==> src/rtl/fetch.sv <==
// Instruction fetch stage: owns the PC, issues one outstanding request at a
// time to instruction memory and drives the IF/ID register seen by decode.
// Optional feature: define FETCH_MISALIGN_TRAP_EN to turn a misaligned PC
// into a flagged bubble instruction instead of a word-aligned fetch.
module fetch #(
  parameter logic [31:0] RESET_PC = 32'h0000_0000
) (
  input  logic        i_clk,
  input  logic        i_rst,
  input  logic        i_hold,
  input  logic        i_redirect,
  input  logic [31:0] i_redirect_pc,
  output logic        o_imem_req,
  output logic [31:0] o_imem_addr,
  input  logic        i_imem_gnt,
  input  logic        i_imem_rvld,
  input  logic [31:0] i_imem_rdata,
  output logic        o_vld,
  output logic [31:0] o_inst,
  output logic [31:0] o_pc,
  output logic [31:0] o_nxt_pc,
  output logic        o_misalign
);

  localparam logic [31:0] NOP_INST = 32'h0000_0033;

  typedef enum logic [1:0] {
    S_REQ,
    S_WAIT,
    S_FULL,
    S_DRAIN
  } state_t;

  state_t      state_q, state_d;
  logic [31:0] pc_q, pc_d;
  logic [31:0] req_pc_q, req_pc_d;   // address of the outstanding fetch
  logic        skid_vld_q, skid_vld_d;
  logic [31:0] skid_inst_q, skid_inst_d;

  // IF/ID load request from the control logic
  logic        load_en;
  logic [31:0] load_inst;
  logic [31:0] load_pc;
  logic        accept;
  logic        mis_pc;

`ifdef FETCH_MISALIGN_TRAP_EN
  logic        trap_sent_q, trap_sent_d;  // trap already handed to decode
  logic        load_mis;
  logic        mis_q;
  assign mis_pc      = (pc_q[1:0] != 2'b00);
  assign o_imem_addr = pc_q;
  assign o_misalign  = mis_q;
`else
  assign mis_pc      = 1'b0;
  assign o_imem_addr = {pc_q[31:2], 2'b00};
  assign o_misalign  = 1'b0;
`endif

  // IF/ID can take new data when decode is not holding or it holds a bubble
  assign accept = !i_hold || !o_vld;

  // Next-state, PC, skid buffer and IF/ID load control
  always_comb begin
    // NOTE: every signal assigned here gets a default first so no path leaves
    // it unassigned, which would otherwise infer a latch.
    state_d     = state_q;
    pc_d        = pc_q;
    req_pc_d    = req_pc_q;
    skid_vld_d  = skid_vld_q;
    skid_inst_d = skid_inst_q;
    load_en     = 1'b0;
    load_inst   = i_imem_rdata;
    load_pc     = req_pc_q;
    o_imem_req  = 1'b0;
`ifdef FETCH_MISALIGN_TRAP_EN
    trap_sent_d = trap_sent_q;
    load_mis    = 1'b0;
`endif

    unique case (state_q)
      S_REQ: begin
        o_imem_req = !mis_pc;
        if (mis_pc) begin
`ifdef FETCH_MISALIGN_TRAP_EN
          // Deliver the trap once, then stall until a redirect
          if (!trap_sent_q && accept) begin
            load_en     = 1'b1;
            load_inst   = NOP_INST;
            load_pc     = pc_q;
            load_mis    = 1'b1;
            trap_sent_d = 1'b1;
          end
`endif
        end else if (i_imem_gnt) begin
          req_pc_d = pc_q;
          pc_d     = pc_q + 32'd4;
          state_d  = S_WAIT;
        end
      end
      S_WAIT: begin
        if (i_imem_rvld) begin
          if (accept) begin
            load_en = 1'b1;
            state_d = S_REQ;
          end else begin
            skid_vld_d  = 1'b1;
            skid_inst_d = i_imem_rdata;
            state_d     = S_FULL;
          end
        end
      end
      S_FULL: begin
        // The PC of the parked instruction is still req_pc
        if (!i_hold) begin
          load_en    = 1'b1;
          load_inst  = skid_inst_q;
          skid_vld_d = 1'b0;
          state_d    = S_REQ;
        end
      end
      S_DRAIN: begin
        if (i_imem_rvld) state_d = S_REQ;
      end
      default: state_d = S_REQ;
    endcase

    // Redirect overrides everything, including hold
    if (i_redirect) begin
      pc_d       = i_redirect_pc;
      skid_vld_d = 1'b0;
      load_en    = 1'b0;
`ifdef FETCH_MISALIGN_TRAP_EN
      trap_sent_d = 1'b0;
`endif
      unique case (state_q)
        S_REQ:   state_d = (o_imem_req && i_imem_gnt) ? S_DRAIN : S_REQ;
        S_WAIT:  state_d = i_imem_rvld ? S_REQ : S_DRAIN;
        S_FULL:  state_d = S_REQ;
        S_DRAIN: state_d = i_imem_rvld ? S_REQ : S_DRAIN;
        default: state_d = S_REQ;
      endcase
    end
  end

  // Control state registers
  always_ff @(posedge i_clk or posedge i_rst) begin
    if (i_rst) begin
      state_q     <= S_REQ;
      pc_q        <= RESET_PC;
      req_pc_q    <= RESET_PC;
      skid_vld_q  <= 1'b0;
      skid_inst_q <= NOP_INST;
`ifdef FETCH_MISALIGN_TRAP_EN
      trap_sent_q <= 1'b0;
`endif
    end else begin
      // NOTE: non-blocking assignments so every register samples pre-edge
      // values, independent of statement order.
      state_q     <= state_d;
      pc_q        <= pc_d;
      req_pc_q    <= req_pc_d;
      skid_vld_q  <= skid_vld_d;
      skid_inst_q <= skid_inst_d;
`ifdef FETCH_MISALIGN_TRAP_EN
      trap_sent_q <= trap_sent_d;
`endif
    end
  end

  // IF/ID pipeline register: load, bubble, or hold
  always_ff @(posedge i_clk or posedge i_rst) begin
    if (i_rst) begin
      o_vld    <= 1'b0;
      o_inst   <= NOP_INST;
      o_pc     <= 32'h0;
      o_nxt_pc <= 32'h0;
`ifdef FETCH_MISALIGN_TRAP_EN
      mis_q    <= 1'b0;
`endif
    end else if (i_redirect) begin
      o_vld <= 1'b0;
    end else if (load_en) begin
      o_vld    <= 1'b1;
      o_inst   <= load_inst;
      o_pc     <= load_pc;
      o_nxt_pc <= load_pc + 32'd4;
`ifdef FETCH_MISALIGN_TRAP_EN
      mis_q    <= load_mis;
`endif
    end else if (!i_hold) begin
      o_vld <= 1'b0;
    end
  end

endmodule
==> config.mk <==
export PLATFORM = asap7
export DESIGN_NAME = fetch
export DESIGN_NICKNAME = d
export VERILOG_FILES = /design/src/rtl/fetch.sv
export SDC_FILE = /design/constraint.sdc
export NUM_CORES = 1
export LEC_CHECK = 0
export BUFFER_PORTS_ARGS = -buffer_cell BUFx2_ASAP7_75t_R
export CELL_PAD_IN_SITES_DETAIL_PLACEMENT = 0
export CELL_PAD_IN_SITES_GLOBAL_PLACEMENT = 1
export CORE_ASPECT_RATIO = 1.1
export CORE_MARGIN = 1.2
export CORE_UTILIZATION = 50
export CORNER = BC
export CTS_BUF_LIST = BUFx4_ASAP7_75t_R BUFx8_ASAP7_75t_R
export DETAILED_ROUTE_END_ITERATION = 8
export PLACE_DENSITY = 0.95
export SLEW_MARGIN = 20
export SYNTH_ARGS = -nofsm -noshare
export SYNTH_HDL_FRONTEND = slang
export SYNTH_SLANG_ARGS = --single-unit
==> constraint.sdc <==
# times in ps, capacitances in fF
create_clock -name i_clk -period 1030 [get_ports i_clk]
set_input_delay 206 -clock i_clk [delete_from_list [all_inputs] [get_ports i_clk]]
set_output_delay 206 -clock i_clk [all_outputs]
set_load 0.5 [all_outputs]
==> flow_summary_export.csv, run 1 <==
group,metric,value,unit
setup_path,cp_max_fo,88,
die,die_w,18.6,µm
sta,drv_slew,0,
pwr,powerDensity,6540,nW/µm²
placed_design,gp_congestion,0.552,
final_layout,n_antenna_cell,0,
min_path,hold_class,"reg -> reg",
sta,fin_crit,443,ps
sta,clock_skew,4.94,ps
grt,grt_start_max_net_pins,123,
sta,hold_viol,0,
clocking,clkLatencyLatePin,61,ps
clocking,postCtsSetupBuffers,0,
sta,rsz0062_at_grt,"false",
routing,vias,9740,
setup_path,critPathLaunchType,"input pin",
sta,setup_viol,0,
die,chipHeight,20.2,µm
routing,drt-initial-drc-count,212,
setup_path,worstPathRequired,1081,ps
setup_path,ff2ff_path_depth,5,
die,pin_count,201,
routing,viasPerCell,6.70,
clocking,max-clock-path-buffers,2,
grt,grt_use_m3,16.5,%
clocking,cts_resized,0,
setup_path,crit_type,"in -> reg",
min_path,whs_path_depth,1,
clocking,holdBufCountCts,0,
sta,fin_crit_sh,43.0,%
final_layout,syn_to_final_growth,17.3,%
synth,ys_async_sr_fraction,100,%
routing,drt-total-wl,2.87,mm
routing,ant_nets,0,
grt,use_m2,22.9,%
sta,clock.fmax,2.26,GHz
setup_path,worst_setup_path_end_kind,"flop",
status,outcome,"finished, final reports clean",
synth,mappedNetlistArea,145,µm²
synth,synthCells,995,
sta,slew_headroom,13.5,%
clocking,cts-root-buf,"BUFx4",
synth,ys_seq_area_share,50.6,%
sta,tightest_slew,277,ps
grt,top_usage_layer,"M2",
final_layout,final_util,59.8,%
synth,synth.distinct_cells,34,
grt,grt_pass1_wl,4.45,mm
clocking,cts-buffers-inserted,17,
final_layout,nets,1381,
grt,grtUsageTotal,9.09,%
routing,firstDrtPassIters,4,
sta,tns,0,ps
placed_design,dp_hpwl,2.06,mm
pwr,max-vdd-ir-drop,0.00253,V
pwr,p_leak,84.7,nW
synth,syn_avg_cell_area,0.145,µm²
routing,drc,0,
final_layout,drive_above_1_share,35.6,%
placed_design,io_buffers,197,
flow_run,max_cap_violations,0,
synth,synth-seq-cells,193,
clocking,clkSinkCount,193,
routing,avgRoutedWirePerCell,1.97,µm
synth,ys.flop_type,"DFFASRHQNx1",
clocking,tritoncts,"built",
grt,grt_pass1_vias,8661,
die,initial_core_util,51.0,%
die,die_area,377,µm²
die,row_count,65,
grt,grt_use_m4,2.85,%
clocking,htreeDepth,4,
grt,gr-total-overflow,0,
clocking,clk_pin_slew,15,ps
final_layout,fill_cells,1545,
synth,ys_warn_count,1,
setup_path,cp.arrival,494,ps
die,coreArea,283,µm²
-- routing by layer --
layer  routed length [µm]  up-vias
M1                      -     3619
M2                   1130     5370
M3                   1320      626
M4                    288      125
M5                    125        0
M6                      0        0
M7                      0        -
-- logic make-up after synthesis --
logic type	after synthesis	synth area share (%)
AOI/OAI and AO/OA	248	18.6
xor gates and xnor gates	34	3.78
buffers and inverters	237	9.36
DFF	193	50.6
other	2	0.0605
and+or+nand+nor	281	17.6
-- metrics by stage --
step | hold WS [ps] | instances | area [µm²] | worst slack [ps] | power, mW
6_report | 39.4 | 1454 | 170 | 587 | 1.11
5_1_grt | 40.4 | 1454 | 170 | 569 | 1.15
4_1_cts | 39.6 | 1453 | 169 | 601 | 1.11
3_5_place_dp | 39.5 | 1421 | 164 | 539 | 0.915
3_3_place_gp | 39.3 | 1421 | 164 | 542 | 0.909
2_1_floorplan | 38.0 | 1189 | 153 | 316 | 0.807
-- registers in the layout, summed over array words and instances (netlist names) --
signal / flops
o_nxt_pc: 30
pc_q: 32
o_inst: 32
state_q: 2
load_pc: 32
skid_inst_q: 32
o_vld: 1
o_pc: 32
-- placed cells by master (no fill, tap or decap), types with 2 or more instances in the layout --
cell type      n
XOR2x2        10
AND2x2        45
AND4x1         4
BUFx6f         2
DFFASRHQNx1  193
OA21x2        98
TIEHIx1      193
OA211x2       39
OR4x2          2
INVx1        137
INVx5          3
INVx4          4
AND3x1        15
NAND2x1      133
AO31x2         5
TIELOx1        3
AO21x1        52
OAI21x1       13
AOI21x1       35
OR2x2          9
NOR2x1        11
BUFx3          2
INVx3          3
XNOR2x2       23
BUFx8         20
OR3x1         24
BUFx4          2
OR4x1         27
BUFx2        197
OR5x1          7
-- area by class of cell --
type / instances / area [µm²] / area share (%)
clock buffers: 22 / 3.70 / 2.18
clock inverters: 10 / 1.12 / 0.662
inverters: 138 / 6.07 / 3.58
multi-input cells: 563 / 58.0 / 34.2
flip-flops and latches: 193 / 73.2 / 43.1
well taps: 130 / 3.79 / 2.24
tie cells: 196 / 8.57 / 5.06
repair buffers: 202 / 15.1 / 8.93
-- where the power goes --
group	internal, mW	leakage [nW]	switching [mW]
Clock	0.0988	3.89	0.104
Sequential	0.430	23.6	0.0896
Combinational	0.221	57.2	0.165
Total	0.750	84.7	0.358
-- final timing paths --
check | from | end | slack (ps)
worst max-delay path | i_redirect | o_nxt_pc[9] | 587
worst min-delay path | o_inst[19] | o_inst[19] | 39
worst max register to register | state_q[0] | o_inst[23] | 723
worst min register to register | o_inst[19] | o_inst[19] | 39
max in group asynchronous | i_rst | o_nxt_pc[14] | 728
min in group asynchronous | i_rst | skid_inst_q[31] | 171
-- synth_stat cells (all sizes together), types with 4 or more instances --
master,number,share of area (%)
AOI21,35,2.8
NAND2,134,8.1
BUF,99,5.2
OAI21,13,1.0
INV,138,4.2
XNOR2,24,2.7
AND3,15,0.91
OR5,7,0.56
NOR2,11,0.67
OR4,29,2.1
OA211,39,3.1
AND4,4,0.28
AO21,52,3.1
XOR2,10,1.1
OR2,9,0.54
AND2,45,2.7
OR3,25,1.5
OA21,98,6.9
AO31,5,0.81
DFFASRHQN,193,51
-- worst max-delay path: stages --
cell and delay [ps]:
BUFx2 42, INVx1 29, OA21x2 22, AO32x2 28, BUFx6f 20, BUFx16f 28, OA211x2 57, AO21x1 17
No activity file was read; power rests on OpenSTA's default activity.
==> run 2, diff against run 1 <==
ABC_AREA = 1   (was not set)
CORE_UTILIZATION = 42   (was 50)
PLACE_DENSITY = 0.88   (was 0.95)
clock period = 400 ps   (was 1030 ps; I/O delays follow)
==> flow_summary_export.csv, run 2 <==
group,metric,value,unit
flow_run,max_cap_violations,0,
routing,wl_m3,1.55,mm
clocking,cts-root-buf,"BUFx4",
final_layout,final_cell_mix,"NOR2x1, BUFx2, DFFASRHQNx1, TIEHIx1, AO21x1",
clocking,clkLatencyLatePin,63,ps
pwr,swShare,37.2,%
synth,synthTopCellsByArea,"DFFASRHQNx1, NOR2x1, AO21x1, NAND2x1, INVx1",
die,die_w,21.0,µm
setup_path,cp_max_fo,23,
placed_design,dp_hpwl,2.54,mm
routing,firstDrtPassIters,3,
final_layout,nets,1592,
synth,yosysMostFrequentCell,"NOR2x1",
min_path,hold_end,"pc_q[22]",
synth,ys.flop_type,"DFFASRHQNx1",
sta,setup_viol,0,
setup_path,ff2ff_path_depth,9,
final_layout,instances_no_fill,1685,
routing,wl_m2,1.24,mm
setup_path,worstPathRequired,456,ps
clocking,cts-buffers-inserted,17,
die,row_count,75,
status,outcome,"finished, final reports clean",
synth,synth.distinct_cells,27,
pwr,power_frac_seq,45.1,%
routing,drc,0,
setup_path,cp_common_cell,"OAI21x1",
final_layout,design_area,187,µm²
sta,holdWs,27.5,ps
placed_design,detailed_place.area,182,µm²
die,pin_count,201,
setup_path,path_cells,"INVx2 > NOR2x2 > NAND2x2 > INVx1 > OAI21x1 > BUFx6f > NOR2x1 > AOI21x1 > OAI21x1",
final_layout,n_antenna_cell,0,
grt,grt_pass1_vias,9780,
setup_path,reg2reg_to,"o_nxt_pc[20]",
setup_path,slowest_stage,"OAI21x1",
synth,ys_warn_count,1,
synth,ys_async_sr_fraction,100,%
pwr,pwr-share-comb,38.7,%
setup_path,r2r_setup_slack,102,ps
pwr,power,3.24,mW
setup_path,critPathLaunchType,"flop",
clocking,clkSinkCount,193,
setup_path,slowest_delay,69,ps
pwr,p_leak,83.5,nW
pwr,p_int,2.03,mW
final_layout,syn_to_final_growth,16.7,%
routing,ant_nets,0,
setup_path,crit_type,"reg -> reg",
synth,synth_largest_area_cell,"DFFASRHQNx1",
pwr,max-vdd-ir-drop,0.00508,V
synth,ys_seq_area_share,45.6,%
synth,yosys.area.top_type_share,45.6,%
placed_design,gp_congestion,0.549,
min_path,hold_class,"in -> reg",
clocking,cts_resized,0,
setup_path,worst_setup_path_end_kind,"flop",
sta,clock.fmax,3.35,GHz
pwr,powerDensity,17300,nW/µm²
sta,hold_viol,0,
grt,grt_start_max_net_pins,91,
routing,viasPerCell,6.32,
sta,rsz0062_at_grt,"false",
setup_path,cpLargestDelayFamily,"compound AO/OA/AOI/OAI gates",
setup_path,r2r-start,"state_q[0]",
routing,vias,10700,
clocking,holdBufCountCts,0,
synth,syn_avg_cell_area,0.134,µm²
clocking,clk_pin_slew,18,ps
setup_path,worst-path-buf-inv,3,
pwr,switchingPower,1.21,mW
min_path,holdCritStartpoint,"i_redirect_pc[22]",
sta,tightest_slew,206,ps
placed_design,placed_cells,1653,
grt,grt_pass1_wl,5.10,mm
clocking,max-clock-path-buffers,2,
sta,fin_crit_sh,74.6,%
die,initial_core_util,42.7,%
placed_design,io_buffers,197,
synth,synth-seq-cells,193,
grt,grtUsageTotal,8.26,%
die,die_area,482,µm²
routing,avgRoutedWirePerCell,1.92,µm
grt,gr-total-overflow,0,
routing,drt-total-wl,3.24,mm
routing,wl_m4,344,µm
sta,tns,0,ps
die,chipHeight,22.9,µm
min_path,whs_path_depth,3,
synth,synth_common_cells,"NOR2x1, DFFASRHQNx1, AO21x1",
clocking,postCtsSetupBuffers,0,
die,coreArea,376,µm²
sta,drv_slew,0,
sta,slew_headroom,35.7,%
synth,mappedNetlistArea,160,µm²
clocking,tritoncts,"built",
setup_path,cp.arrival,354,ps
sta,clock_skew,5.43,ps
pwr,clkPwrFrac,16.2,%
final_layout,drive_above_1_share,22.3,%
final_layout,layout_commonest_cell,"NOR2x1",
routing,drt-initial-drc-count,214,
clocking,htreeDepth,4,
synth,synthCells,1199,
sta,fin_crit,298,ps
==> run 2: cell count changes in the layout (fill, tap and decap cells not counted), sizes merged, moves of 13 or more <==
| cell | change |
|---|---|
| NOR2 | +245 |
| AO21 | +114 |
| OA21 | -59 |
| OA211 | -39 |
| OR4 | -29 |
| AND2 | -26 |
| OAI21 | +25 |
| OR3 | -25 |
| XNOR2 | -23 |
| INV | +22 |
| AOI21 | -17 |
| AO22 | +13 |
| AOI22 | +13 |
| NAND3 | +13 |
==> run 2: metal layers <==
metal / GRT usage, % / vias to the layer above / share of wire, %
M1: - / 4137 / -
M2: 19.7 / 5805 / 38
M3: 16.1 / 603 / 48
M4: 2.66 / 108 / 11
M5: 2.19 / 0 / 3.1
M6: 0 / 0 / 0
M7: 0 / - / 0
==> run 2: worst max path at each step <==
stage	start	end	slack [ps]	cells past startpoint
after detailed placement	i_hold	o_nxt_pc[20]	82	9
after global placement	i_hold	o_nxt_pc[22]	84	9
after floorplan	i_rst	o_inst[0]	63	1
final	state_q[0]	o_nxt_pc[20]	102	9
after global routing	state_q[0]	o_nxt_pc[20]	90	9
after CTS	state_q[0]	o_nxt_pc[22]	107	9
==> run 2: layout make-up <==
| cell class | instances | area, µm² |
|---|---|---|
| fillers | 2070 | 189 |
| flip-flops and latches | 193 | 73.2 |
| multi-input cells | 743 | 72.3 |
| repair buffers | 211 | 16.1 |
| tie cells | 196 | 8.57 |
| inverters | 160 | 7.09 |
| well taps | 150 | 4.37 |
| clock buffers | 17 | 2.90 |
| clock inverters | 15 | 2.86 |
==> run 2: cells by family after synthesis <==
logic type / share of synthesized area, %
AND/OR/NAND/NOR: 24.8
XOR/XNOR: 2.10
other: 0.0545
flip-flops: 45.6
AO/OA/AOI/OAI: 18.1
buffers and inverters: 9.32
==> run 2: worst reg2reg max path, stage delays in order, from the launching register on <==
cell	delay (ps)
DFFASRHQNx1	57
INVx2	15
NOR2x2	12
NAND2x2	33
INVx1	15
OAI21x1	69
BUFx6f	50
NOR2x1	18
AOI21x1	13
OAI21x1	9
==> run 2: stage by stage <==
step	setup WS [ps]	util (%)
2_1_floorplan	62.8	-
3_3_place_gp	84.0	48.3
3_5_place_dp	81.7	48.3
4_1_cts	107	49.8
5_1_grt	90.5	49.8
6_report	102	49.8
==> run 2: power by group through the flow <==
| stage | combinational, mW | sequential (mW) | clock (mW) |
|---|---|---|---|
| 6_report | 1.25 | 1.46 | 0.523 |
| 5_1_grt | 1.33 | 1.48 | 0.552 |
| 4_1_cts | 1.27 | 1.46 | 0.532 |
| 3_5_place_dp | 1.26 | 1.48 | 0 |
| 3_3_place_gp | 1.25 | 1.48 | 0 |
| 2_1_floorplan | 1.07 | 1.38 | 0 |
==> run 3, diff against run 2 <==
CORE_UTILIZATION = 47   (was 42)
PLACE_DENSITY = 0.92   (was 0.88)
clock period = 290 ps   (was 400 ps; I/O delays follow)
==> flow_summary_export.csv, run 3 (synthesis gave the netlist of run 2 again) <==
group,metric,value,unit
pwr,switchingPower,1.63,mW
die,initial_core_util,47.7,%
clocking,cts_resized,0,
sta,slew_headroom,61.5,%
pwr,swShare,36.7,%
sta,rsz0062_at_grt,"false",
sta,fin_crit,246,ps
setup_path,r2r-start,"state_q[0]",
placed_design,place_ws,44.9,ps
grt,grt_start_max_net_pins,60,
setup_path,worstPathRequired,335,ps
clocking,cts-root-buf,"BUFx4",
clocking,clk_pin_slew,20,ps
setup_path,path_cells,"INVx2 > NOR2x2 > NAND2x2 > INVx1 > OAI21x1 > BUFx3 > NOR2x1 > AOI21x1",
setup_path,cpLargestDelayFamily,"buffers and inverters",
clocking,htreeDepth,4,
die,row_count,71,
clocking,postCtsSetupBuffers,0,
final_layout,nets,1598,
final_layout,final_cell_mix,"NOR2x1, BUFx2, DFFASRHQNx1, TIEHIx1, AO21x1",
pwr,max-vdd-ir-drop,0.00601,V
die,die_area,436,µm²
pwr,pwr-share-comb,39.1,%
pwr,clkPwrFrac,15.3,%
sta,clock_skew,5.78,ps
min_path,hold_class,"in -> reg",
sta,tightest_slew,123,ps
min_path,hold_end,"pc_q[20]",
final_layout,n_antenna_cell,0,
die,coreArea,336,µm²
sta,clock.fmax,4.07,GHz
clocking,clkSinkCount,193,
pwr,power_frac_seq,45.6,%
die,die_w,20.0,µm
routing,drc,0,
sta,drv_slew,0,
routing,vias,10700,
flow_run,max_cap_violations,0,
sta,tns,0,ps
setup_path,crit_type,"reg -> reg",
status,outcome,"finished, final reports clean",
placed_design,dp_hpwl,2.54,mm
min_path,holdCritStartpoint,"i_redirect_pc[20]",
routing,ant_nets,0,
sta,fin_crit_sh,84.7,%
setup_path,reg2reg_to,"o_nxt_pc[2]",
pwr,p_int,2.80,mW
clocking,clkLatencyLatePin,62,ps
grt,grtUsageTotal,9.03,%
final_layout,drive_above_1_share,22.5,%
grt,grt_pass1_wl,5.17,mm
grt,grt_pass1_vias,9864,
sta,fin_ws,44.4,ps
routing,drt-total-wl,3.24,mm
clocking,holdBufCountCts,0,
setup_path,slowest_stage,"DFFASRHQNx1",
final_layout,syn_to_final_growth,16.2,%
min_path,whs_path_depth,3,
sta,holdWs,5.32,ps
setup_path,slowest_delay,57,ps
pwr,powerDensity,23800,nW/µm²
setup_path,cp_max_fo,24,
setup_path,worst-path-buf-inv,3,
placed_design,io_buffers,197,
routing,firstDrtPassIters,4,
pwr,power,4.43,mW
setup_path,cp.arrival,290,ps
routing,avgRoutedWirePerCell,1.93,µm
routing,drt-initial-drc-count,257,
clocking,tritoncts,"built",
grt,gr-total-overflow,0,
pwr,p_leak,83.6,nW
die,chipHeight,21.8,µm
placed_design,gp_congestion,0.558,
setup_path,worst_setup_path_end_kind,"flop",
clocking,cts-buffers-inserted,17,
setup_path,critPathLaunchType,"flop",
final_layout,layout_commonest_cell,"NOR2x1",
routing,viasPerCell,6.36,
clocking,max-clock-path-buffers,2,
sta,hold_viol,0,
setup_path,ff2ff_path_depth,8,
setup_path,r2r_setup_slack,44,ps
die,pin_count,201,
sta,setup_viol,0,
==> run 3: changes by cell type in the layout (fill, tap and decap cells not counted), sizes merged <==
cell | before | now
CKINVDC | 6 | 2
BUF | 228 | 236
==> run 3: layout make-up <==
| cell class | count | area (µm²) |
|---|---|---|
| fill | 1839 | 150 |
| sequential | 193 | 73.2 |
| multi-input combinational | 743 | 72.3 |
| timing repair buffer | 217 | 16.6 |
| tie | 196 | 8.57 |
| inverter | 160 | 7.09 |
| tap | 142 | 4.14 |
| clock buffer | 19 | 3.18 |
| clock inverter | 11 | 1.40 |
==> run 3: how the worst max path moves through the flow <==
stage                       end        from  slack [ps]  cells after the start
floorplan             o_inst[0]       i_rst          59                      1
global placement    o_nxt_pc[2]      i_hold          46                      8
detailed placement  o_nxt_pc[2]      i_hold          45                      8
CTS                 o_nxt_pc[2]  state_q[0]          47                      8
global route        o_nxt_pc[2]  state_q[0]          36                      8
finish              o_nxt_pc[2]  state_q[0]          44                      8
==> run 3: worst reg2reg max path, stage by stage (launching register included) <==
cell and delay [ps]:
DFFASRHQNx1 57, INVx2 15, NOR2x2 12, NAND2x2 29
INVx1 13, OAI21x1 25, BUFx3 37, NOR2x1 30
AOI21x1 12
==> run 3: power by group through the flow <==
stage	clock, mW	combinational, mW	sequential, mW
after CTS	0.688	1.75	2.02
after floorplan	0	1.48	1.90
after detailed placement	0	1.74	2.05
after global placement	0	1.72	2.04
final	0.679	1.73	2.02
after global routing	0.718	1.83	2.05
==> run 3: layer usage <==
layer	global-route usage [%]	wire length, µm	vias to the layer above
M5	1.94	85	0
M4	2.34	283	112
M2	21.6	1270	5863
M3	18.2	1600	572
M6	0	0	0
M1	-	-	4147
M7	0	0	-
==> run 3: through the flow <==
stage	instance area (µm²)	std cells	util (%)
2_1_floorplan	169	1393	-
5_1_grt	186	1681	55.4
3_3_place_gp	182	1651	54.0
3_5_place_dp	182	1651	54.0
4_1_cts	186	1681	55.4
6_report	186	1681	55.4
